$ cat config.mk
export PLATFORM = asap7
export DESIGN_NAME = audio_capture_fsm
export DESIGN_NICKNAME = d
export VERILOG_FILES = /design/src/rtl/audio_capture_fsm.sv
export SDC_FILE = /design/constraint.sdc
export NUM_CORES = 1
export LEC_CHECK = 0
export BUFFER_PORTS_ARGS = -buffer_cell BUFx4_ASAP7_75t_R
export CAP_MARGIN = 20
export CORE_MARGIN = 1
export CORE_UTILIZATION = 55
export CORNER = BC
export DETAILED_ROUTE_END_ITERATION = 8
export PLACE_DENSITY = 0.9
export SETUP_SLACK_MARGIN = 5.0
export SLEW_MARGIN = 20
export SYNTH_ARGS = -nofsm -noshare
export SYNTH_HDL_FRONTEND = slang
export SYNTH_SLANG_ARGS = --single-unit
$ cat constraint.sdc
# times in ps, capacitances in fF
create_clock -name CLK50MHZ -period 331 [get_ports CLK50MHZ]
set_input_delay 49.65 -clock CLK50MHZ [delete_from_list [all_inputs] [get_ports CLK50MHZ]]
set_output_delay 49.65 -clock CLK50MHZ [all_outputs]
set_load 3 [all_outputs]
$ cat src/rtl/audio_capture_fsm.sv
// ---------------------------------------------------------------------------
// audio_capture_fsm
//
// Purpose:
//   Record-side sequencer. On every sampling pulse it pops one left-channel
//   sample from the audio codec ADC FIFO and packs two consecutive samples
//   into one 32-bit word. Each finished word is written to the next
//   sequential message-RAM address. Capture stops in DONE after the last
//   RAM word has been written.
//
// Parameters:
//   ADDR_W         RAM word-address width (capture covers 0 .. 2^ADDR_W-1)
//
// Ports:
//   CLK50MHZ       in   system clock, the only clock
//   reset          in   synchronous, active-high
//   CLK_sampling   in   one-cycle pulse per sample period (already
//                       synchronised and edge-detected)
//   start          in   level, 1 = capture enabled, 0 = abort to idle
//   pause          in   level, 1 = ignore sampling pulses, hold position
//   read_ready     in   codec ADC FIFO holds a sample
//   readdata_left  in   24-bit left sample, valid while read_ready = 1
//   read           out  one-cycle pop strobe to the codec
//   ram_wren       out  one-cycle RAM write enable
//   ram_wraddress  out  RAM word address
//   ram_data       out  packed word, first sample [15:0], second [31:16]
//   sample_out     out  most recently captured sample (for HEX display)
//   overrun_count  out  dropped sampling pulses, saturating at 255
//   busy           out  1 in every state except IDLE and DONE
//   done           out  1 while in DONE
//
// Every output comes straight from a flop. Each flop <sig>_q is loaded
// from <sig>_d, which is computed in the single always_comb block below.
// ---------------------------------------------------------------------------
module audio_capture_fsm #(
  parameter int ADDR_W = 15
) (
  input  logic              CLK50MHZ,
  input  logic              reset,
  input  logic              CLK_sampling,
  input  logic              start,
  input  logic              pause,
  input  logic              read_ready,
  input  logic [23:0]       readdata_left,
  output logic              read,
  output logic              ram_wren,
  output logic [ADDR_W-1:0] ram_wraddress,
  output logic [31:0]       ram_data,
  output logic [15:0]       sample_out,
  output logic [7:0]        overrun_count,
  output logic              busy,
  output logic              done
);

  typedef enum logic [2:0] {
    S_IDLE,
    S_WAIT_EDGE,
    S_WAIT_READY,
    S_READ,
    S_WRITE,
    S_DONE
  } state_t;

  localparam logic [ADDR_W-1:0] ADDR_LAST = '1;

  state_t              state_q, state_d;
  logic [ADDR_W-1:0]   addr_q, addr_d;
  logic                half_q, half_d;
  logic [15:0]         low_q, low_d;
  logic                read_q, read_d;
  logic                wren_q, wren_d;
  logic [31:0]         data_q, data_d;
  logic [15:0]         sample_q, sample_d;
  logic [7:0]          overrun_q, overrun_d;
  logic                busy_q, busy_d;
  logic                done_q, done_d;

  logic [15:0]         sample_w;
  logic                late_pulse;

  // The codec delivers 24-bit samples. Only the top 16 bits are stored.
  // The low byte is dropped on purpose. It is folded into an "unused"
  // signal so that the discard is visible in the code.
  logic                unused_sample_bits;
  assign unused_sample_bits = ^readdata_left[7:0];
  assign sample_w           = readdata_left[23:8];

  // A sampling pulse is "late" when the FSM is still busy with the
  // previous sample. Such a pulse is dropped and counted, never queued.
  // Pulses seen in WAIT_EDGE, IDLE or DONE are not overruns.
  assign late_pulse = CLK_sampling &&
                      ((state_q == S_WAIT_READY) ||
                       (state_q == S_READ)       ||
                       (state_q == S_WRITE));

  // Next-state and next-output logic.
  // The strobes, busy and done are derived from the *next* state. This
  // keeps them aligned with the state register while staying registered.
  always_comb begin
    state_d   = state_q;
    addr_d    = addr_q;
    half_d    = half_q;
    low_d     = low_q;
    data_d    = data_q;
    sample_d  = sample_q;
    overrun_d = overrun_q;

    if (late_pulse && (overrun_q != 8'hFF)) begin
      overrun_d = overrun_q + 8'd1;
    end

    case (state_q)
      S_IDLE: begin
        addr_d = '0;
        half_d = 1'b0;
        if (start) begin
          state_d   = S_WAIT_EDGE;
          overrun_d = 8'd0;
        end
      end

      // Paused pulses are ignored completely. Position and half are kept,
      // so capture resumes exactly where it stopped.
      S_WAIT_EDGE: begin
        if (!start) begin
          state_d = S_IDLE;
          addr_d  = '0;
          half_d  = 1'b0;
        end else if (CLK_sampling && !pause) begin
          state_d = S_WAIT_READY;
        end
      end

      // Aborting here discards any half-packed word. No pop is issued.
      S_WAIT_READY: begin
        if (!start) begin
          state_d = S_IDLE;
          addr_d  = '0;
          half_d  = 1'b0;
        end else if (read_ready) begin
          state_d = S_READ;
        end
      end

      // The pop strobe is high during this cycle. The codec still presents
      // the popped sample on readdata_left, so it is captured at the end of
      // the cycle.
      S_READ: begin
        sample_d = sample_w;
        if (!half_q) begin
          low_d   = sample_w;
          half_d  = 1'b1;
          state_d = S_WAIT_EDGE;
        end else begin
          data_d  = {sample_w, low_q};
          half_d  = 1'b0;
          state_d = S_WRITE;
        end
      end

      // The address advances only after the write cycle. This keeps
      // ram_wraddress equal to the written address while ram_wren is high.
      S_WRITE: begin
        if (addr_q == ADDR_LAST) begin
          state_d = S_DONE;
        end else begin
          addr_d  = addr_q + 1'b1;
          state_d = S_WAIT_EDGE;
        end
      end

      S_DONE: begin
        if (!start) begin
          state_d = S_IDLE;
          addr_d  = '0;
          half_d  = 1'b0;
        end
      end

      default: begin
        state_d = S_IDLE;
        addr_d  = '0;
        half_d  = 1'b0;
      end
    endcase

    read_d = (state_d == S_READ);
    wren_d = (state_d == S_WRITE);
    busy_d = (state_d != S_IDLE) && (state_d != S_DONE);
    done_d = (state_d == S_DONE);
  end

  // State and output registers, with a synchronous reset to IDLE.
  // Reset clears every output, from any state.
  always_ff @(posedge CLK50MHZ) begin
    if (reset) begin
      state_q   <= S_IDLE;
      addr_q    <= '0;
      half_q    <= 1'b0;
      low_q     <= 16'd0;
      read_q    <= 1'b0;
      wren_q    <= 1'b0;
      data_q    <= 32'd0;
      sample_q  <= 16'd0;
      overrun_q <= 8'd0;
      busy_q    <= 1'b0;
      done_q    <= 1'b0;
    end else begin
      state_q   <= state_d;
      addr_q    <= addr_d;
      half_q    <= half_d;
      low_q     <= low_d;
      read_q    <= read_d;
      wren_q    <= wren_d;
      data_q    <= data_d;
      sample_q  <= sample_d;
      overrun_q <= overrun_d;
      busy_q    <= busy_d;
      done_q    <= done_d;
    end
  end

  assign read          = read_q;
  assign ram_wren      = wren_q;
  assign ram_wraddress = addr_q;
  assign ram_data      = data_q;
  assign sample_out    = sample_q;
  assign overrun_count = overrun_q;
  assign busy          = busy_q;
  assign done          = done_q;

endmodule

## Word level (Yosys, flattened, before mapping)

Cells that the tools add are included.

- Add/subtract/negate cells: 2
- Eq/ne operators: 13
- Muxes and demuxes: 18
- Bitwise logic cells: 3
- Reductions and logical operators: 14

Operators with widths:

| kind | count |
|---|---|
| one-hot mux 15 bit (3 select lines) | 1 |
| two-way mux 15 bit | 2 |
| two-way mux 3 bit | 8 |
| two-way mux 8 bit | 3 |
| one-hot mux 3 bit (6 select lines) | 1 |
| adder 15 x 1 -> 15 bit, second input constant | 1 |
| == test 15 bit, second input constant | 1 |
| == test 3 bit, second input constant | 4 |
| == test 3 x 2 -> 1 bit, second input constant | 3 |
| adder 8 x 1 -> 8 bit, second input constant | 1 |
| inequality test 8 bit, second input constant | 1 |
| AND reduction 2 bit | 3 |
| logical AND 1 bit | 4 |
| inequality test 2 bit, second input constant | 2 |
| == test 3 x 1 -> 1 bit, second input constant | 1 |
| logical NOT 3 bit | 1 |
| inequality test 3 bit, second input constant | 1 |
| inverter 1 bit | 3 |
| one-hot mux 1 bit (3 select lines) | 1 |
| AND reduction 3 bit | 1 |
| nonzero test 3 bit | 1 |
| OR reduction 3 bit | 1 |
| logical OR 1 bit | 2 |
| two-way mux 1 bit | 2 |
| logical NOT 1 bit | 1 |

- Register bits: 95
- Input port bits: 30
- Output and inout bits: 75
- Logic and storage cells: 61

## Logic depth before layout (Yosys ltp)

Gate-level depths: netlist of the first run.

- Word-level depth: 8
- Gate-level depth with buffers: 7
- Gate-level depth less buffers: 5

## Worst setup path before layout of the first run

No wires, ideal clock.

- Path kind: register to register
- Start point: register addr_q[5], in the netlist ram_wraddress[5]
- End point: register busy_q, in the netlist busy
- Setup time: 10.1 ps
- Arrival: 199.7 ps
- Required time: 320.9 ps
- Slack: 121.2 ps
- Stages on the path, launching flop included: 6
- Buffers on the path: 0
- Period minus slack after synthesis: 209.8 ps
- Path through: DFFHQNx1 -> OR4x1 -> OR5x1 -> OR3x2 -> AND2x4 -> OA211x2

- Cells in the longest elaborated chain, start to end: 5
- Elaborated cells between the ends (all ways): 6
- Those cells by class: eq/ne: 2; mux: 2; reduce/logical: 2

RTL lines:

| item | line | text |
|---|---|---|
| from (decl) | 67 | `logic [ADDR_W-1:0] addr_q, addr_d;` |
| from (signal assigned) | 210 | `addr_q <= addr_d;` |
| == test 15 bit * | 164 | `if (addr_q == ADDR_LAST) begin` |
| two-way mux 3 bit * | 164 |  |
| one-hot mux 3 bit (6 select lines) * | 112 | `case (state_q)` |
| inequality test 3 bit or nonzero test 3 bit (tied branches) | 189 | `busy_d = (state_d != S_IDLE) && (state_d != S_DONE);` |
| logical AND 1 bit * | 189 |  |
| to (signal assigned) | 218 | `busy_q <= busy_d;` |
| to (decl) | 75 | `logic busy_q, busy_d;` |

Mark *: on every way between the ends. The rest lies on a longest branch, timed or not.
A chain may end at the register's enable or synchronous reset.

## Final worst setup path of the first run

- Start point: register state_q[2]
- End point: register busy_q, in the netlist busy

- Cells in the longest elaborated chain, start to end: 5
- Elaborated cells between the ends (all ways): 16
- Those cells by class: eq/ne: 6; mux: 7; reduce/logical: 3

RTL lines:

| item | line | text |
|---|---|---|
| from (decl) | 66 | `state_t state_q, state_d;` |
| from (signal assigned) | 209 | `state_q <= state_d;` |
| two-way mux 3 bit, on equally long branches | 140, 129 |  |
| two-way mux 3 bit, on equally long branches | 136, 125 |  |
| one-hot mux 3 bit (6 select lines) * | 112 |  |
| inequality test 3 bit or nonzero test 3 bit (tied branches) | 189 |  |
| logical AND 1 bit * | 189 |  |

Marked as above.

==> results of run 1 <==
-- final timing paths --
check                                        end  slack (ps)  cells after the start
worst min-delay path            ram_wraddress[0]          14                      2
worst max-delay path                        busy          78                      6
worst max register to register              busy          78                      6
worst min register to register  overrun_count[7]          49                      1
-- synthesized netlist by cell type (all sizes together) --
cell type	n	area [um^2]
DFFHQN	95	27.7
OR3	33	2.95
AND3	13	1.14
NOR2	14	1.22
OR5	6	0.700
AOI21	2	0.233
OA211	78	9.10
AOI211	1	0.175
OA31	1	0.219
OA21	2	0.204
AO221	1	0.146
NOR3	1	0.292
AND4	5	0.525
XNOR2	1	0.160
OR2	4	0.350
OR4	10	1.02
BUF	30	2.22
AO211	1	0.233
AO32	1	0.117
AO21	11	0.962
INV	84	3.67
AND2	12	1.11
OAI21	13	1.52
NAND2	58	5.07
-- flip-flops by register name, indices dropped and copies added (netlist names) --
register / flops
state_q: 3
busy: 1
ram_wraddress: 15
low_q: 16
sample_out: 16
ram_wren: 1
overrun_count: 8
read: 1
half_q: 1
done: 1
ram_data: 32
-- metrics by stage --
| step | util, % | setup slack [ps] |
|---|---|---|
| CTS | 67.9 | 97.1 |
| floorplan | - | 121 |
| detailed placement | 66.3 | 97.5 |
| global route | 67.9 | 80.6 |
| finish | 67.9 | 78.4 |
| global placement | 66.3 | 101 |
-- power groups by stage --
stage,Sequential [mW],Combinational [mW],Clock [mW]
after CTS,0.434,0.0345,0.266
after global routing,0.435,0.0362,0.278
final,0.434,0.0346,0.265
after floorplan,0.450,0.0215,0
after detailed placement,0.451,0.0344,0
after global placement,0.451,0.0341,0
-- routing by layer --
| metal | global-route usage [%] | share of wire (%) |
|---|---|---|
| M5 | 4.23 | 5.4 |
| M2 | 22.0 | 38 |
| M6 | 0 | 0 |
| M4 | 2.86 | 11 |
| M7 | 0 | 0 |
| M3 | 17.0 | 46 |
-- cells in the final DEF (no fill, tap or decap), types with 2 or more instances in the layout --
cell,Yosys,routed
AND2x2,11,11
AND3x1,13,13
AND4x1,4,4
AO21x1,11,11
AOI21x1,2,2
BUFx12,0,3
BUFx2,28,10
BUFx3,2,5
BUFx4,0,96
DFFHQNx1,95,95
INVx1,84,84
NAND2x1,58,58
NOR2x1,14,14
OA211x2,78,78
OA21x2,2,2
OAI21x1,13,13
OR2x2,4,4
OR3x1,31,31
OR4x1,10,10
OR5x1,6,6
-- cell families (layout without fill, tap and decap cells) --
group / count (synthesis) / count (layout)
AO/OA/AOI/OAI: 111 / 111
XOR/XNOR: 1 / 1
buffers and inverters: 114 / 201
flip-flops: 95 / 95
AND/OR/NAND/NOR: 156 / 156
-- critical path: cells and delay by family (launching register included) --
kind,cells,cell delay [ps]
and+or+nand+nor,3,76
DFF,1,63
buffers and inverters,2,59
AOI/OAI and AO/OA,1,19
-- area by class of cell --
| class | count | area (um^2) |
|---|---|---|
| Clock buffer | 14 | 1.55 |
| Clock inverter | 2 | 0.219 |
| Fill cell | 540 | 34.5 |
| Inverter | 84 | 3.67 |
| Multi-Input combinational cell | 268 | 27.4 |
| Sequential cell | 95 | 27.7 |
| Tap cell | 76 | 2.22 |
| Timing Repair Buffer | 101 | 10.2 |
==> results.yml, run 1 <==
run_status:
  outcome: "finished clean"
synthesis:
  synth_sequential_area_ratio_pct: 45.4
  netlist-cell-type-count: 29
  yosys.area_share.adder_pct: 0
  postSynthAreaPerCell_um2: 0.128
  synthesis.yosys.warnings: 1
  synth.ff_latch_count: 95
  combinational_family_with_the_most_area_after_synthesis: "simple AND/OR/NAND/NOR gates"
  synth-compound-area-share_pct: 21.1
  synth_cells: 477
  post_synth_xor_area_fraction_pct: 0.263
  synth.cell_area_um2: 61.0
  synthSimpleGateAreaFrac_pct: 23.6
  synth.net_count: 507
clock_tree:
  clkLatencyLatePin_ps: 50
  cts_buf_count: 9
  cts_tree: "built"
  cts.hold.buffers_added: 0
  clock_tree.htree_level_count: 3
  postCtsResizedCells: 0
  cts-root-to-sink-buffers: 2
  clk_root_buffer_cell: "BUFx2"
  cts_post_setup_buffers_inserted: 0
  cts_sinks: 95
  clkSlewWorstSetupHoldPaths_ps: 33
sta:
  total_of_endpoints_with_negative_setup_slack_in_the_final_report: 0
  shortest_period_the_worst_path_allows_ps: 253
  grt_setup_unrepaired: "false"
  maxClockFrequency_mhz: 3960
  fin_worst_hold_slack_ps: 14.1
  fin_skew_ps: 4.42
  period_share_pct: 76.3
  fin_setup_tns_ps: 0
  worst-slew-pin-transition_ps: 124
  max_slew_margin_pct: 61.3
  timing.final.hold_violations: 0
  maxSlewViolCount: 0
drt:
  vias: 4451
  drt-m2-wl_um: 444
  post_drt_wl_per_cell_um: 1.82
  dr_wl_m4_um: 124
  routed_wl_um: 1160
  dr_wl_m3_um: 531
  ratio_of_routed_vias_to_standard_cells: 6.95
  drt-pass1-iter-count: 4
  drc: 0
  detail_route_antenna_nets: 0
  drt_iter0_markers: 156
floorplan:
  initial_core_util_pct: 56.8
  fp.coreArea_um2: 107
  die_x_um: 12.5
  fp-row-count: 38
  dieArea_um2: 157
  die_y_um: 12.5
  num_io_pins: 105
placed_design:
  number_of_buffers_inserted_by_port_buffering: 96
  placed_area_um2: 71.3
  placed_instance_count: 624
  place_congestion: 0.532
  dp_hpwl_um: 853
layout:
  final_nets: 589
  antenna-diode-count: 0
  syn_to_final_growth_pct: 19.7
  final_cell_count_no_fill: 640
  final_cell_area_um2: 73.0
  post_route_cells_drive_above_1_share_pct: 39.0
power_and_ir_drop:
  seqPwrFrac_pct: 59.2
  cellLeakagePower_nw: 49.9
  power_switching_share_pct: 23.3
  cellPowerDensity_nw_per_um2: 10000
  vdd_ir_drop_max_mv: 4.12
  netSwitchingPower_mw: 0.171
  power.share.clock_pct: 36.1
  totalPowerFinal_mw: 0.734
  power.share.combinational_pct: 4.7
  power.internal_mw: 0.563
global_routing:
  grt_pass1_vias: 4158
  remaining_global_route_overflow: 0
  grt.total_usage_pct: 9.32
  grt_pass1_wl_um: 1900
  grt_max_degree: 55
setup_path:
  crit_start: "state_q[2]"
  critPathMaxStageDelay_ps: 63
  critical_path.cell_chain: "INVx1, OR3x1, BUFx3, OR2x2, NAND2x1, OA211x2"
  regToRegStartpoint: "state_q[2]"
  critical_path_required_ps: 371
  crit_type: "reg -> reg"
  setup.worst_path.end_class: "register"
  startpoint_type: "register"
  worst-path-max-fanout: 49
  timing.critical_path.slowest_stage_cell: "DFFHQNx1"
  worst_ep_arrival_time_ps: 293
hold_path:
  hp-class: "in -> reg"
  min_from: "reset"
flow_run:
  drv.max_cap_violation_count: 0
Power figures use the tool's default switching activity.
==> run 2: changes to the inputs <==
--- a/config.mk
+++ b/config.mk
@@ -8,10 +8,10 @@
 export BUFFER_PORTS_ARGS = -buffer_cell BUFx4_ASAP7_75t_R
 export CAP_MARGIN = 20
 export CORE_MARGIN = 1
-export CORE_UTILIZATION = 55
+export CORE_UTILIZATION = 50
 export CORNER = BC
 export DETAILED_ROUTE_END_ITERATION = 8
-export PLACE_DENSITY = 0.9
+export PLACE_DENSITY = 0.87
 export SETUP_SLACK_MARGIN = 5.0
 export SLEW_MARGIN = 20
 export SYNTH_ARGS = -nofsm -noshare
==> constraint.sdc (replaced) <==
# times in ps, capacitances in fF
create_clock -name CLK50MHZ -period 200 [get_ports CLK50MHZ]
set_input_delay 30 -clock CLK50MHZ [delete_from_list [all_inputs] [get_ports CLK50MHZ]]
set_output_delay 30 -clock CLK50MHZ [all_outputs]
set_load 3 [all_outputs]
==> results.yml, run 2 (synthesis gave the netlist of run 1 again) <==
drt:
  drc: 0
  vias: 4653
  drt_iter0_markers: 111
  post_drt_wl_per_cell_um: 1.83
  detail_route_antenna_nets: 0
  ratio_of_routed_vias_to_standard_cells: 6.87
  routed_wl_um: 1240
  drt-pass1-iter-count: 4
clock_tree:
  cts_buf_count: 9
  clkLatencyLatePin_ps: 49
  clock_tree.htree_level_count: 3
  cts-root-to-sink-buffers: 2
  clkSlewWorstSetupHoldPaths_ps: 22
  cts_sinks: 95
  clk_root_buffer_cell: "BUFx4"
  cts_tree: "built"
layout:
  syn_to_final_growth_pct: 26.7
  post_route_cells_drive_above_1_share_pct: 42.7
  layout_common_cells: "105 x BUFx4, 94 x DFFHQNx1, 83 x INVx1"
  number_of_flip_flops_under_the_largest_register_name: 32
  most_frequent_standard_cell_in_the_layout_excluding_fill_and_tap_cells: "BUFx4"
  final_nets: 622
  final_cell_area_um2: 77.3
  antenna-diode-count: 0
floorplan:
  fp-row-count: 40
  fp.coreArea_um2: 119
  initial_core_util_pct: 51.3
  dieArea_um2: 170
  die_x_um: 13.0
  die_y_um: 13.0
  num_io_pins: 105
setup_path:
  setup.worst_path.end_class: "register"
  timing.critical_path.slowest_stage_cell: "OR5x1"
  critical_path.cell_chain: "OR4x1, OR5x1, OR3x2, AND2x4, OA211x2"
  startpoint_type: "register"
  critPathMaxStageDelay_ps: 43
  worst-path-max-fanout: 7
  setup.reg_to_reg.worst_slack_ps: 2
  crit_type: "reg -> reg"
  worst_ep_arrival_time_ps: 246
  critical_path_required_ps: 248
power_and_ir_drop:
  totalPowerFinal_mw: 1.37
  cellPowerDensity_nw_per_um2: 17700
  vdd_ir_drop_max_mv: 11.1
  cellLeakagePower_nw: 55.9
global_routing:
  grt.total_usage_pct: 9.01
  grt_pass1_vias: 4335
  grt_pass1_wl_um: 2000
  grt_max_degree: 72
  remaining_global_route_overflow: 0
sta:
  grt_setup_unrepaired: "true"
  shortest_period_the_worst_path_allows_ps: 198
  total_of_endpoints_with_negative_setup_slack_in_the_final_report: 0
  period_share_pct: 98.9
  fin_worst_hold_slack_ps: 5.36
  maxClockFrequency_mhz: 5050
  fin_skew_ps: 3.02
  post-route-worst-setup-slack_ps: 2.12
  timing.final.hold_violations: 0
  max_slew_margin_pct: 77.4
  worst-slew-pin-transition_ps: 72.3
  maxSlewViolCount: 0
placed_design:
  placed_area_um2: 74.2
  dp_slack_ps: -2.82
  place_congestion: 0.551
  number_of_buffers_inserted_by_port_buffering: 96
  dp_hpwl_um: 893
run_status:
  outcome: "finished clean"
hold_path:
  hp-class: "in -> reg"
flow_run:
  drv.max_cap_violation_count: 0
==> run 2: changes by cell type in the layout (fill, tap and decap cells not counted), sizes merged <==
cell     change
CKINVDC      +1
BUF         +32
==> run 2: critical path: cells and delay by family (launching register included) <==
family | cells | cell delay (ps)
flops | 1 | 41
simple gates | 4 | 130
compound gates | 1 | 25
==> run 2: timing repair <==
item,in CTS,in global routing
hold buffers,2,0
pin swaps,3,4
endpoints found under the setup margin,4,12
endpoints found under the hold margin,6,0
setup buffers,0,2
gates resized for setup,0,1
==> run 2: path summary, 6_finish.rpt <==
kind | from | cells after the start | end
max reg2reg | ram_wraddress[6] | 5 | busy
min | readdata_left[15] | 2 | sample_out[7]
max | ram_wraddress[6] | 5 | busy
min reg2reg | overrun_count[7] | 1 | overrun_count[7]
==> run 2: metrics by stage <==
step,instances,TNS (ps),util (%)
global placement,657,-0.0617,62.3
finish,677,0,65.0
global route,677,-0.983,65.0
CTS,675,0,64.8
floorplan,477,-16.5,-
detailed placement,657,-4.13,62.3
==> run 2: per-layer routing <==
metal / up-vias / global-route usage, % / wire, um
M1: 1840 / - / -
M4: 61 / 3.02 / 128
M2: 2453 / 19.9 / 465
M3: 299 / 17.8 / 594
M6: 0 / 0 / 0
M5: 0 / 3.37 / 49
M7: - / 0 / 0
==> run 2: layout make-up <==
| class | instances | area (um^2) |
|---|---|---|
| fill | 591 | 41.7 |
| timing repair buffer | 134 | 13.3 |
| tap | 80 | 2.33 |
| multi-input combinational | 268 | 27.4 |
| inverter | 84 | 3.69 |
| sequential | 95 | 27.7 |
| clock inverter | 3 | 0.467 |
| clock buffer | 13 | 2.35 |
==> run 2: power breakdown <==
part,switching [mW],internal [mW]
logic,0.0336,0.0287
clock network,0.260,0.329
registers,0.00264,0.714
total,0.296,1.07
